$ cat src/rtl/phys_pkg.sv
// rtl/phys_pkg.sv - shared state encoding and default motion constants for the player physics slice
package phys_pkg;

  // Player motion state; the collision and render blocks decode the same values.
  typedef enum logic [1:0] {
    GROUNDED  = 2'd0,
    RISING    = 2'd1,
    FALLING   = 2'd2,
    KNOCKBACK = 2'd3
  } phys_state_e;

  localparam int DEF_X_W      = 7;
  localparam int DEF_Y_W      = 7;
  localparam int DEF_V_W      = 6;
  localparam int DEF_START_X  = 15;
  localparam int DEF_X_MIN    = 17;
  localparam int DEF_X_MAX    = 73;
  localparam int DEF_FLOOR_Y  = 48;
  localparam int DEF_CEIL_Y   = 19;
  localparam int DEF_STEP     = 2;
  localparam int DEF_JUMP_V   = 9;
  localparam int DEF_GRAVITY  = 1;
  localparam int DEF_VMAX     = 15;
  localparam int DEF_KB_V     = 3;
  localparam int DEF_KB_TICKS = 4;

endpackage

$ cat src/rtl/player_physics_if.sv
// rtl/player_physics_if.sv - control/opponent inputs and motion outputs of one player engine
interface player_physics_if
  import phys_pkg::*;
#(
  parameter int X_W = DEF_X_W,
  parameter int Y_W = DEF_Y_W,
  parameter int V_W = DEF_V_W
);
  logic                  tick;
  logic                  move_left;
  logic                  move_right;
  logic                  jump;
  logic                  colliding;
  logic [X_W-1:0]        opp_x;
  logic [Y_W-1:0]        opp_y;
  logic                  hit;
  logic                  hit_dir;
  logic [X_W-1:0]        pos_x;
  logic [Y_W-1:0]        pos_y;
  logic signed [V_W-1:0] vel_y;
  logic                  airborne;
  logic                  landed;
  logic [1:0]            state;

  modport master (
    output tick, move_left, move_right, jump, colliding, opp_x, opp_y, hit, hit_dir,
    input  pos_x, pos_y, vel_y, airborne, landed, state
  );

  modport slave (
    input  tick, move_left, move_right, jump, colliding, opp_x, opp_y, hit, hit_dir,
    output pos_x, pos_y, vel_y, airborne, landed, state
  );
endinterface

$ cat src/rtl/phys_vertical.sv
// rtl/phys_vertical.sv - vertical FSM: jump launch, gravity, floor/ceiling clamp, stomp and landing pulse
module phys_vertical
  import phys_pkg::*;
#(
  parameter int Y_W     = DEF_Y_W,
  parameter int V_W     = DEF_V_W,
  parameter int FLOOR_Y = DEF_FLOOR_Y,
  parameter int CEIL_Y  = DEF_CEIL_Y,
  parameter int JUMP_V  = DEF_JUMP_V,
  parameter int GRAVITY = DEF_GRAVITY,
  parameter int VMAX    = DEF_VMAX
) (
  input  logic                  clk,
  input  logic                  reset,
  input  logic                  i_tick,
  input  logic                  i_jump_go,
  input  logic                  i_kb_active,
  input  logic                  i_kb_exit,
  input  logic                  i_colliding,
  input  logic [Y_W-1:0]        i_opp_y,
  output logic [Y_W-1:0]        o_pos_y,
  output logic signed [V_W-1:0] o_vel_y,
  output phys_state_e           o_state,
  output logic                  o_landed
);
  // Wide enough that pos_y + vel_y and vel_y + GRAVITY never wrap.
  localparam int S_W = ((Y_W > V_W) ? Y_W : V_W) + 2;
  localparam logic signed [S_W-1:0] C_FLOOR = S_W'(FLOOR_Y);
  localparam logic signed [S_W-1:0] C_CEIL  = S_W'(CEIL_Y);
  localparam logic signed [S_W-1:0] C_GRAV  = S_W'(GRAVITY);
  localparam logic signed [S_W-1:0] C_VMAX  = S_W'(VMAX);

  logic [Y_W-1:0]        r_pos_y;
  logic signed [V_W-1:0] r_vel_y;
  phys_state_e           r_state;
  logic                  r_landed;

  logic signed [S_W-1:0] w_y_sum, w_vel_sum, w_vel_cap;
  logic                  w_airborne, w_stomp, w_hit_floor, w_hit_ceil, w_land;
  logic [Y_W-1:0]        w_nx_y;
  logic signed [V_W-1:0] w_nx_v;
  phys_state_e           w_nx_s;

  // Next vertical position, velocity and state for the coming tick.
  always_comb begin
    w_y_sum     = $signed({{(S_W-Y_W){1'b0}}, r_pos_y}) + $signed({{(S_W-V_W){r_vel_y[V_W-1]}}, r_vel_y});
    w_vel_sum   = $signed({{(S_W-V_W){r_vel_y[V_W-1]}}, r_vel_y}) + C_GRAV;
    w_vel_cap   = (w_vel_sum > C_VMAX) ? C_VMAX : w_vel_sum;
    w_airborne  = (r_state != GROUNDED) || i_kb_active;
    w_stomp     = (r_state != GROUNDED) && i_colliding && (r_pos_y < i_opp_y);
    w_hit_floor = (w_y_sum >= C_FLOOR);
    // Ceiling only catches upward motion; at rest on the ceiling gravity must be allowed to pull down.
    w_hit_ceil  = (w_y_sum <= C_CEIL) && r_vel_y[V_W-1];
    w_nx_y      = r_pos_y;
    w_nx_v      = r_vel_y;
    w_nx_s      = r_state;
    w_land      = 1'b0;
    if (w_airborne) begin
      if (w_hit_floor) begin
        w_nx_y = Y_W'(FLOOR_Y);
        w_nx_v = '0;
        w_nx_s = GROUNDED;
        w_land = !i_kb_active;
      end else if (w_stomp) begin
        w_nx_y = (w_y_sum < C_CEIL) ? Y_W'(CEIL_Y) : w_y_sum[Y_W-1:0];
        w_nx_v = V_W'(GRAVITY);
        w_nx_s = FALLING;
      end else if (w_hit_ceil) begin
        w_nx_y = Y_W'(CEIL_Y);
        w_nx_v = '0;
        w_nx_s = FALLING;
      end else begin
        w_nx_y = w_y_sum[Y_W-1:0];
        w_nx_v = w_vel_cap[V_W-1:0];
        w_nx_s = w_vel_cap[S_W-1] ? RISING : FALLING;
      end
    end else if (i_jump_go) begin
      w_nx_y = Y_W'(FLOOR_Y - JUMP_V);
      w_nx_v = V_W'(GRAVITY - JUMP_V);
      w_nx_s = RISING;
    end
    // Knockback owns the state; vertical motion above still applies underneath it.
    if (i_kb_active) begin
      if (i_kb_exit) begin
        w_nx_s = (w_nx_y == Y_W'(FLOOR_Y)) ? GROUNDED : FALLING;
      end else begin
        w_nx_s = KNOCKBACK;
      end
    end
  end

  // Commit vertical state on tick; landed is a single-cycle pulse.
  always_ff @(posedge clk or negedge reset) begin
    if (!reset) begin
      r_pos_y  <= Y_W'(FLOOR_Y);
      r_vel_y  <= '0;
      r_state  <= GROUNDED;
      r_landed <= 1'b0;
    end else begin
      r_landed <= i_tick && w_land;
      if (i_tick) begin
        r_pos_y <= w_nx_y;
        r_vel_y <= w_nx_v;
        r_state <= w_nx_s;
      end
    end
  end

  assign o_pos_y  = r_pos_y;
  assign o_vel_y  = r_vel_y;
  assign o_state  = r_state;
  assign o_landed = r_landed;
endmodule

$ cat src/rtl/player_physics.sv
// rtl/player_physics.sv - per-player motion engine top (horizontal path, hit latch, knockback); option PHYS_KNOCKBACK_EN
module player_physics
  import phys_pkg::*;
#(
  parameter int X_W      = DEF_X_W,
  parameter int Y_W      = DEF_Y_W,
  parameter int V_W      = DEF_V_W,
  parameter int START_X  = DEF_START_X,
  parameter int X_MIN    = DEF_X_MIN,
  parameter int X_MAX    = DEF_X_MAX,
  parameter int FLOOR_Y  = DEF_FLOOR_Y,
  parameter int CEIL_Y   = DEF_CEIL_Y,
  parameter int STEP     = DEF_STEP,
  parameter int JUMP_V   = DEF_JUMP_V,
  parameter int GRAVITY  = DEF_GRAVITY,
  parameter int VMAX     = DEF_VMAX,
  parameter int KB_V     = DEF_KB_V,
  parameter int KB_TICKS = DEF_KB_TICKS
) (
  input logic             clk,
  input logic             reset,
  player_physics_if.slave bus
);
  localparam int XS_W = X_W + 2;
  localparam logic signed [XS_W-1:0] C_STEP = XS_W'(STEP);
  localparam logic signed [XS_W-1:0] C_KB_V = XS_W'(KB_V);
  localparam logic signed [XS_W-1:0] C_XMIN = XS_W'(X_MIN);
  localparam logic signed [XS_W-1:0] C_XMAX = XS_W'(X_MAX);

  logic [X_W-1:0]         r_pos_x, w_nx_x;
  logic signed [XS_W-1:0] w_dx, w_x_sum;
  logic                   w_blk_r, w_blk_l;
  logic                   w_kb_enter, w_kb_active, w_kb_exit, w_kb_dir, w_jump_go;
  phys_state_e            w_state;

`ifdef PHYS_KNOCKBACK_EN
  localparam int KC_W = $clog2(KB_TICKS + 1);
  logic            r_hit_pending, r_hit_dir;
  logic [KC_W-1:0] r_kb_cnt, w_kb_left;

  // A hit arriving on the tick cycle itself counts as pending; the counter includes the current tick.
  always_comb begin
    w_kb_enter  = r_hit_pending || bus.hit;
    w_kb_dir    = bus.hit ? bus.hit_dir : r_hit_dir;
    w_kb_active = w_kb_enter || (w_state == KNOCKBACK);
    w_kb_left   = (w_kb_enter ? KC_W'(KB_TICKS) : r_kb_cnt) - KC_W'(1);
    w_kb_exit   = (w_kb_left == '0);
  end

  // Sticky hit latch, consumed by the next tick, and the knockback tick counter.
  always_ff @(posedge clk or negedge reset) begin
    if (!reset) begin
      r_hit_pending <= 1'b0;
      r_hit_dir     <= 1'b0;
      r_kb_cnt      <= '0;
    end else begin
      if (bus.hit) r_hit_dir <= bus.hit_dir;
      if (bus.tick) begin
        r_hit_pending <= 1'b0;
        if (w_kb_active) r_kb_cnt <= w_kb_left;
      end else if (bus.hit) begin
        r_hit_pending <= 1'b1;
      end
    end
  end
`else
  assign w_kb_enter  = 1'b0;
  assign w_kb_active = 1'b0;
  assign w_kb_exit   = 1'b0;
  assign w_kb_dir    = 1'b0;
`endif

  assign w_jump_go = bus.jump && (w_state == GROUNDED) && !w_kb_enter;

  // Horizontal step with collision blocking, clamped only on the side being moved toward.
  always_comb begin
    w_blk_r = bus.colliding && (bus.opp_x >= r_pos_x);
    w_blk_l = bus.colliding && (bus.opp_x <= r_pos_x);
    w_dx    = '0;
    if (w_kb_active) begin
      w_dx = w_kb_dir ? C_KB_V : -C_KB_V;
    end else if (bus.move_right && !bus.move_left && !w_blk_r) begin
      w_dx = C_STEP;
    end else if (bus.move_left && !bus.move_right && !w_blk_l) begin
      w_dx = -C_STEP;
    end
    w_x_sum = $signed({2'b00, r_pos_x}) + w_dx;
    w_nx_x  = w_x_sum[X_W-1:0];
    // An out-of-range start position is never dragged the opposite way by the clamp.
    if (w_dx[XS_W-1] && (w_x_sum < C_XMIN)) begin
      w_nx_x = (r_pos_x < X_W'(X_MIN)) ? r_pos_x : X_W'(X_MIN);
    end else if (!w_dx[XS_W-1] && (w_x_sum > C_XMAX)) begin
      w_nx_x = (r_pos_x > X_W'(X_MAX)) ? r_pos_x : X_W'(X_MAX);
    end
  end

  // Horizontal position register, updated only on tick.
  always_ff @(posedge clk or negedge reset) begin
    if (!reset) begin
      r_pos_x <= X_W'(START_X);
    end else if (bus.tick) begin
      r_pos_x <= w_nx_x;
    end
  end

  phys_vertical #(
    .Y_W(Y_W), .V_W(V_W), .FLOOR_Y(FLOOR_Y), .CEIL_Y(CEIL_Y),
    .JUMP_V(JUMP_V), .GRAVITY(GRAVITY), .VMAX(VMAX)
  ) u_vertical (
    .clk        (clk),
    .reset      (reset),
    .i_tick     (bus.tick),
    .i_jump_go  (w_jump_go),
    .i_kb_active(w_kb_active),
    .i_kb_exit  (w_kb_exit),
    .i_colliding(bus.colliding),
    .i_opp_y    (bus.opp_y),
    .o_pos_y    (bus.pos_y),
    .o_vel_y    (bus.vel_y),
    .o_state    (w_state),
    .o_landed   (bus.landed)
  );

  assign bus.pos_x    = r_pos_x;
  assign bus.state    = w_state;
  assign bus.airborne = (w_state != GROUNDED);
endmodule

$ cat src/flat_wrapper.sv
// flat-port wrapper written by rule: the top's interface ports become plain ports
module player_physics_flat import phys_pkg::*;
#(
  parameter int X_W      = DEF_X_W,
  parameter int Y_W      = DEF_Y_W,
  parameter int V_W      = DEF_V_W,
  parameter int START_X  = DEF_START_X,
  parameter int X_MIN    = DEF_X_MIN,
  parameter int X_MAX    = DEF_X_MAX,
  parameter int FLOOR_Y  = DEF_FLOOR_Y,
  parameter int CEIL_Y   = DEF_CEIL_Y,
  parameter int STEP     = DEF_STEP,
  parameter int JUMP_V   = DEF_JUMP_V,
  parameter int GRAVITY  = DEF_GRAVITY,
  parameter int VMAX     = DEF_VMAX,
  parameter int KB_V     = DEF_KB_V,
  parameter int KB_TICKS = DEF_KB_TICKS
)
  (clk, reset, bus_tick, bus_move_left, bus_move_right, bus_jump, bus_colliding, bus_opp_x, bus_opp_y, bus_hit, bus_hit_dir, bus_pos_x, bus_pos_y, bus_vel_y, bus_airborne, bus_landed, bus_state);
  player_physics_if #(.X_W(X_W), .Y_W(Y_W), .V_W(V_W)) bus_i ();
  input logic clk;
  input logic reset;
  input wire logic [$bits(bus_i.tick)-1:0] bus_tick;
  input wire logic [$bits(bus_i.move_left)-1:0] bus_move_left;
  input wire logic [$bits(bus_i.move_right)-1:0] bus_move_right;
  input wire logic [$bits(bus_i.jump)-1:0] bus_jump;
  input wire logic [$bits(bus_i.colliding)-1:0] bus_colliding;
  input wire logic [$bits(bus_i.opp_x)-1:0] bus_opp_x;
  input wire logic [$bits(bus_i.opp_y)-1:0] bus_opp_y;
  input wire logic [$bits(bus_i.hit)-1:0] bus_hit;
  input wire logic [$bits(bus_i.hit_dir)-1:0] bus_hit_dir;
  output wire logic [$bits(bus_i.pos_x)-1:0] bus_pos_x;
  output wire logic [$bits(bus_i.pos_y)-1:0] bus_pos_y;
  output wire logic [$bits(bus_i.vel_y)-1:0] bus_vel_y;
  output wire logic [$bits(bus_i.airborne)-1:0] bus_airborne;
  output wire logic [$bits(bus_i.landed)-1:0] bus_landed;
  output wire logic [$bits(bus_i.state)-1:0] bus_state;
  assign bus_i.tick = bus_tick;
  assign bus_i.move_left = bus_move_left;
  assign bus_i.move_right = bus_move_right;
  assign bus_i.jump = bus_jump;
  assign bus_i.colliding = bus_colliding;
  assign bus_i.opp_x = bus_opp_x;
  assign bus_i.opp_y = bus_opp_y;
  assign bus_i.hit = bus_hit;
  assign bus_i.hit_dir = bus_hit_dir;
  assign bus_pos_x = bus_i.pos_x;
  assign bus_pos_y = bus_i.pos_y;
  assign bus_vel_y = bus_i.vel_y;
  assign bus_airborne = bus_i.airborne;
  assign bus_landed = bus_i.landed;
  assign bus_state = bus_i.state;
  player_physics #(.X_W(X_W), .Y_W(Y_W), .V_W(V_W), .START_X(START_X), .X_MIN(X_MIN), .X_MAX(X_MAX), .FLOOR_Y(FLOOR_Y), .CEIL_Y(CEIL_Y), .STEP(STEP), .JUMP_V(JUMP_V), .GRAVITY(GRAVITY), .VMAX(VMAX), .KB_V(KB_V), .KB_TICKS(KB_TICKS)) u_core (.clk(clk), .reset(reset), .bus(bus_i));
endmodule
$ cat config.mk
export PLATFORM = ihp-sg13g2
export DESIGN_NAME = player_physics_flat
export DESIGN_NICKNAME = d
export VERILOG_FILES = /design/src/rtl/phys_pkg.sv /design/src/rtl/player_physics_if.sv /design/src/rtl/phys_vertical.sv /design/src/rtl/player_physics.sv /design/src/flat_wrapper.sv
export SDC_FILE = /design/constraint.sdc
export NUM_CORES = 1
export LEC_CHECK = 0
export ABC_AREA = 1
export BUFFER_PORTS_ARGS = -buffer_cell sg13g2_buf_2
export CAP_MARGIN = 20
export CORE_MARGIN = 22
export CORE_UTILIZATION = 40
export DETAILED_ROUTE_END_ITERATION = 6
export SLEW_MARGIN = 20
export SYNTH_ARGS = -nofsm -noshare
export SYNTH_HDL_FRONTEND = slang
export SYNTH_HIERARCHICAL = 1
export SYNTH_SLANG_ARGS = --single-unit
$ cat constraint.sdc
create_clock -name clk -period 4.35 [get_ports clk]
set_clock_uncertainty 0.2 [all_clocks]
set_input_delay 0.6525 -clock clk [delete_from_list [all_inputs] [get_ports clk]]
set_output_delay 0.6525 -clock clk [all_outputs]
set_load 0.01 [all_outputs]
==> qor.csv <==
stage;metric;value;unit
cts;Hold Buf Count CTS;0;
sta;Slew HR;85.38;%
sta;fmax;355.1;MHz
route;DRC;0;
sta;fin. max-slew vios;0;
floorplanning;die height;142.3;um
sta;post-route minimum period;2816;ps
cts;Post-CTS Setup Bufs;0;
cts;CTS root buf;buf_4;
grt;vias in the first global route;2208;
synth;compound-gate portion of the synthesized area;13.70;%
cts;TritonCTS Buffers;5;
final_layout;# diodes;0;
place;port bufs;44;
power_and_ir_drop;power per standard cell area;315.3;mW/mm^2
floorplanning;Initial Util;41.78;%
floorplanning;Boundary Pins;47;
final_layout;nets;431;
setup_path;Req. time, crit path;4210;ps
sta;part of the cycle the worst path needs;64.73;%
route;WL per Instance;21.08;um
route;Iter 0 DRT Violations;96;
grt;initial antenna violation count;0;
final_layout;commonest non-fill, non-tap cells in the layout;nand2_1 (78), inv_1 (52), buf_2 (44);
place;hpwl dp;7160;um
cts;TritonCTS clock tree;done;
floorplanning;tap cells;0;
run_status;status;complete, no violations;
sta;max-fanout violation count;0;
setup_path;CP max FO;8;
sta;unrepaired setup endpoints after global routing;false;
cts;htree depth;2;
setup_path;CP peak stage delay;210;ps
route;Via density;5.592;
grt;largest net degree at the start of global routing;9;
final_layout;P&R area growth vs syn;14.41;%
synth;XOR/XNOR Fraction of Synth Area;6.758;%
synth;Simple-Gate Fraction of Synth Area;41.81;%
final_layout;fillcell total;599;
power_and_ir_drop;Worst VDD drop;0.003433;V
sta;final worst setup slack;1534;ps
synth;part of the Yosys area used for sequential elements;29.14;%
setup_path;nature of the critical path endpoint;register;
setup_path;CP cell instances;buf_2, inv_2, nor2_1, nor2_1, nor2b_2, nand3_1, nand2_2, nand2_2, nand2_2, buf_1, xnor2_1, nand2_2, nand3_1, nand4_1, nand3_1, nand3_1, nand2_2, nand2_2, a21oi_2, nand2_1, o21ai_1;
setup_path;CP Depth;21;
route;post-route ant nets;0;
synth;Synth Register Bits;23;
place;setup slack at placement;1359;ps
setup_path;cell repeated most along the worst path;nand2_2;
final_layout;fraction of layout cells with a size suffix above 1;21.13;%
sta;Setup TNS Final;0;ps
setup_path;startpoint types;primary input;
floorplanning;standard-cell rows;25;
setup_path;CP Data Arrival Time;2680;ps
grt;global-route wire length before repair;13280;um
floorplanning;Placeable Area;0.009253;mm^2
synth;largest family of logic cells by synthesized area;simple AND/OR/NAND/NOR gates;
synth;Mean Syn Cell Area;11.17;um^2
synth;Syn. warnings;5;
sta;Worst-Margin Slew;366.6;ps
setup_path;R2R cell count;21;
job;# Max-Cap Violations;0;
setup_path;Slowest-stage cell, CP;nand4_1;
floorplanning;Die X;142.3;um
route;1st-pass router iterations;4;
synth;mapped cell area;0.003866;mm^2
grt;gr ovfl total;0;
cts;clock sink count;23;
synth;mux cell area share after synthesis;0.4693;%
cts;clock latency on the worst-skew pair;200;ps
synth;top area cells in the synthesized netlist;dfrbpq_1 (29%), nand2_1 (15%), inv_1 (7.2%);
cts;CTS max path bufs;2;
sta;final setup fails;0;
min_path;Worst Hold Class;register to register;
power_and_ir_drop;Leak;315.7;nW
setup_path;critical path type;primary input to register;
synth;cell taking the most area after synthesis;dfrbpq_1;
synth;synthesized netlist cell count;346;
cts;clock-pin slew on the worst setup and hold paths;50;ps
route;vias post-DR;2276;
setup_path;Buf/Inv on CP;3;
route;drt total wl;8579;um
synth;Yosys cell types;26;
sta;Final Hold Viols;0;
synth;share of the synthesized area in the top cell type;29.14;%
cts;Resized Gates After CTS;0;
floorplanning;Die ar.;0.02025;mm^2
grt;gr usage total;5.850;%
place;GP Congestion;0.5112;
setup_path;crit-path leading delay family;simple AND/OR/NAND/NOR gates;
min_path;Hold Path Depth;2;
final_layout;commonest non-fill, non-tap cell in the layout;nand2_1;
## through the flow
step | area [um^2] | total power, mW | instances | utilization [%] | hold slack, ps
2_1_floorplan | 3910 | 1.077 | 352 | - | 100.7
3_3_place_gp | 4345 | 1.294 | 401 | 46.96 | 134.6
3_5_place_dp | 4345 | 1.304 | 401 | 46.96 | 132.5
4_1_cts | 4424 | 1.403 | 407 | 47.80 | 150.3
5_1_grt | 4424 | 1.519 | 407 | 47.80 | 173.0
6_report | 4424 | 1.395 | 407 | 47.80 | 148.5
## cell type report
cell class	instances	area, um^2	area share, %
clock buffer	5	72.58	1.641
clock inverter	1	5.443	0.1231
inverter	55	306.6	6.932
multi-input combinational	267	2426	54.84
sequential	23	1127	25.47
tie	7	50.80	1.148
timing repair buffer	49	435.5	9.844
## registers in the layout, indices dropped and copies added, names as in the netlist
signal and cells:
u_core/u_vertical/o_landed 1, u_core/bus.pos_x 7, u_core/u_vertical/o_pos_y 7, u_core/u_vertical/o_vel_y 6
u_core/u_vertical/o_state 2
## power by group
| group | internal [mW] | switching [mW] |
|---|---|---|
| Sequential | 0.408 | 0.0799 |
| Combinational | 0.319 | 0.495 |
| Clock | 0.0432 | 0.0495 |
## worst register-to-register path, delay by kind of cell, from the launching register on
kind / cells / stage delay [ps]
AND/OR/NAND/NOR: 15 / 1300
flip-flops: 1 / 280
AO/OA/AOI/OAI: 3 / 270
buffers and inverters: 2 / 280
XOR/XNOR: 1 / 170
## synth_stat cells
cell type,number
nand2_1,78
inv_1,51
nor2_1,38
nand3_1,29
nand2_2,24
dfrbpq_1,23
o21ai_1,23
a21oi_1,16
xnor2_1,13
nand2b_1,9
a22oi_1,7
a21oi_2,6
nor3_1,5
xor2_1,5
inv_2,4
nor2b_1,4
nor2_2,2
a21o_1,1
and2_1,1
mux2_1,1
nand3b_1,1
nand4_1,1
nor2b_2,1
nor4_1,1
or2_1,1
tielo,1
## cell families (layout without fill, tap and decap cells)
group / after synthesis / count (layout)
and+or+nand+nor: 195 / 195
DFF: 23 / 23
other: 1 / 7
muxes: 1 / 1
xor gates and xnor gates: 18 / 18
AOI/OAI and AO/OA: 53 / 53
buffers and inverters: 55 / 110
## path summary, 6_finish.rpt
check                                    start                           end  slack [ps]
max in group asynchronous                reset  u_core/u_vertical/o_pos_y[4]        2980
max reg2reg                u_core/bus.pos_x[5]           u_core/bus.pos_x[6]        1730
min in group asynchronous                reset           u_core/bus.pos_x[0]         660
max                               bus_opp_x[4]           u_core/bus.pos_x[6]        1530
min reg2reg                u_core/bus.pos_x[0]           u_core/bus.pos_x[0]         150
min                        u_core/bus.pos_x[0]           u_core/bus.pos_x[0]         150
## layer usage
layer / wire (um) / GRT usage [%] / vias up
Metal1: - / - / 1230
Metal2: 4639 / 15.12 / 995
Metal3: 3666 / 9.033 / 49
Metal4: 242 / 0 / 2
Metal5: 31 / 0 / -
No activity file was read; power rests on OpenSTA's default activity.
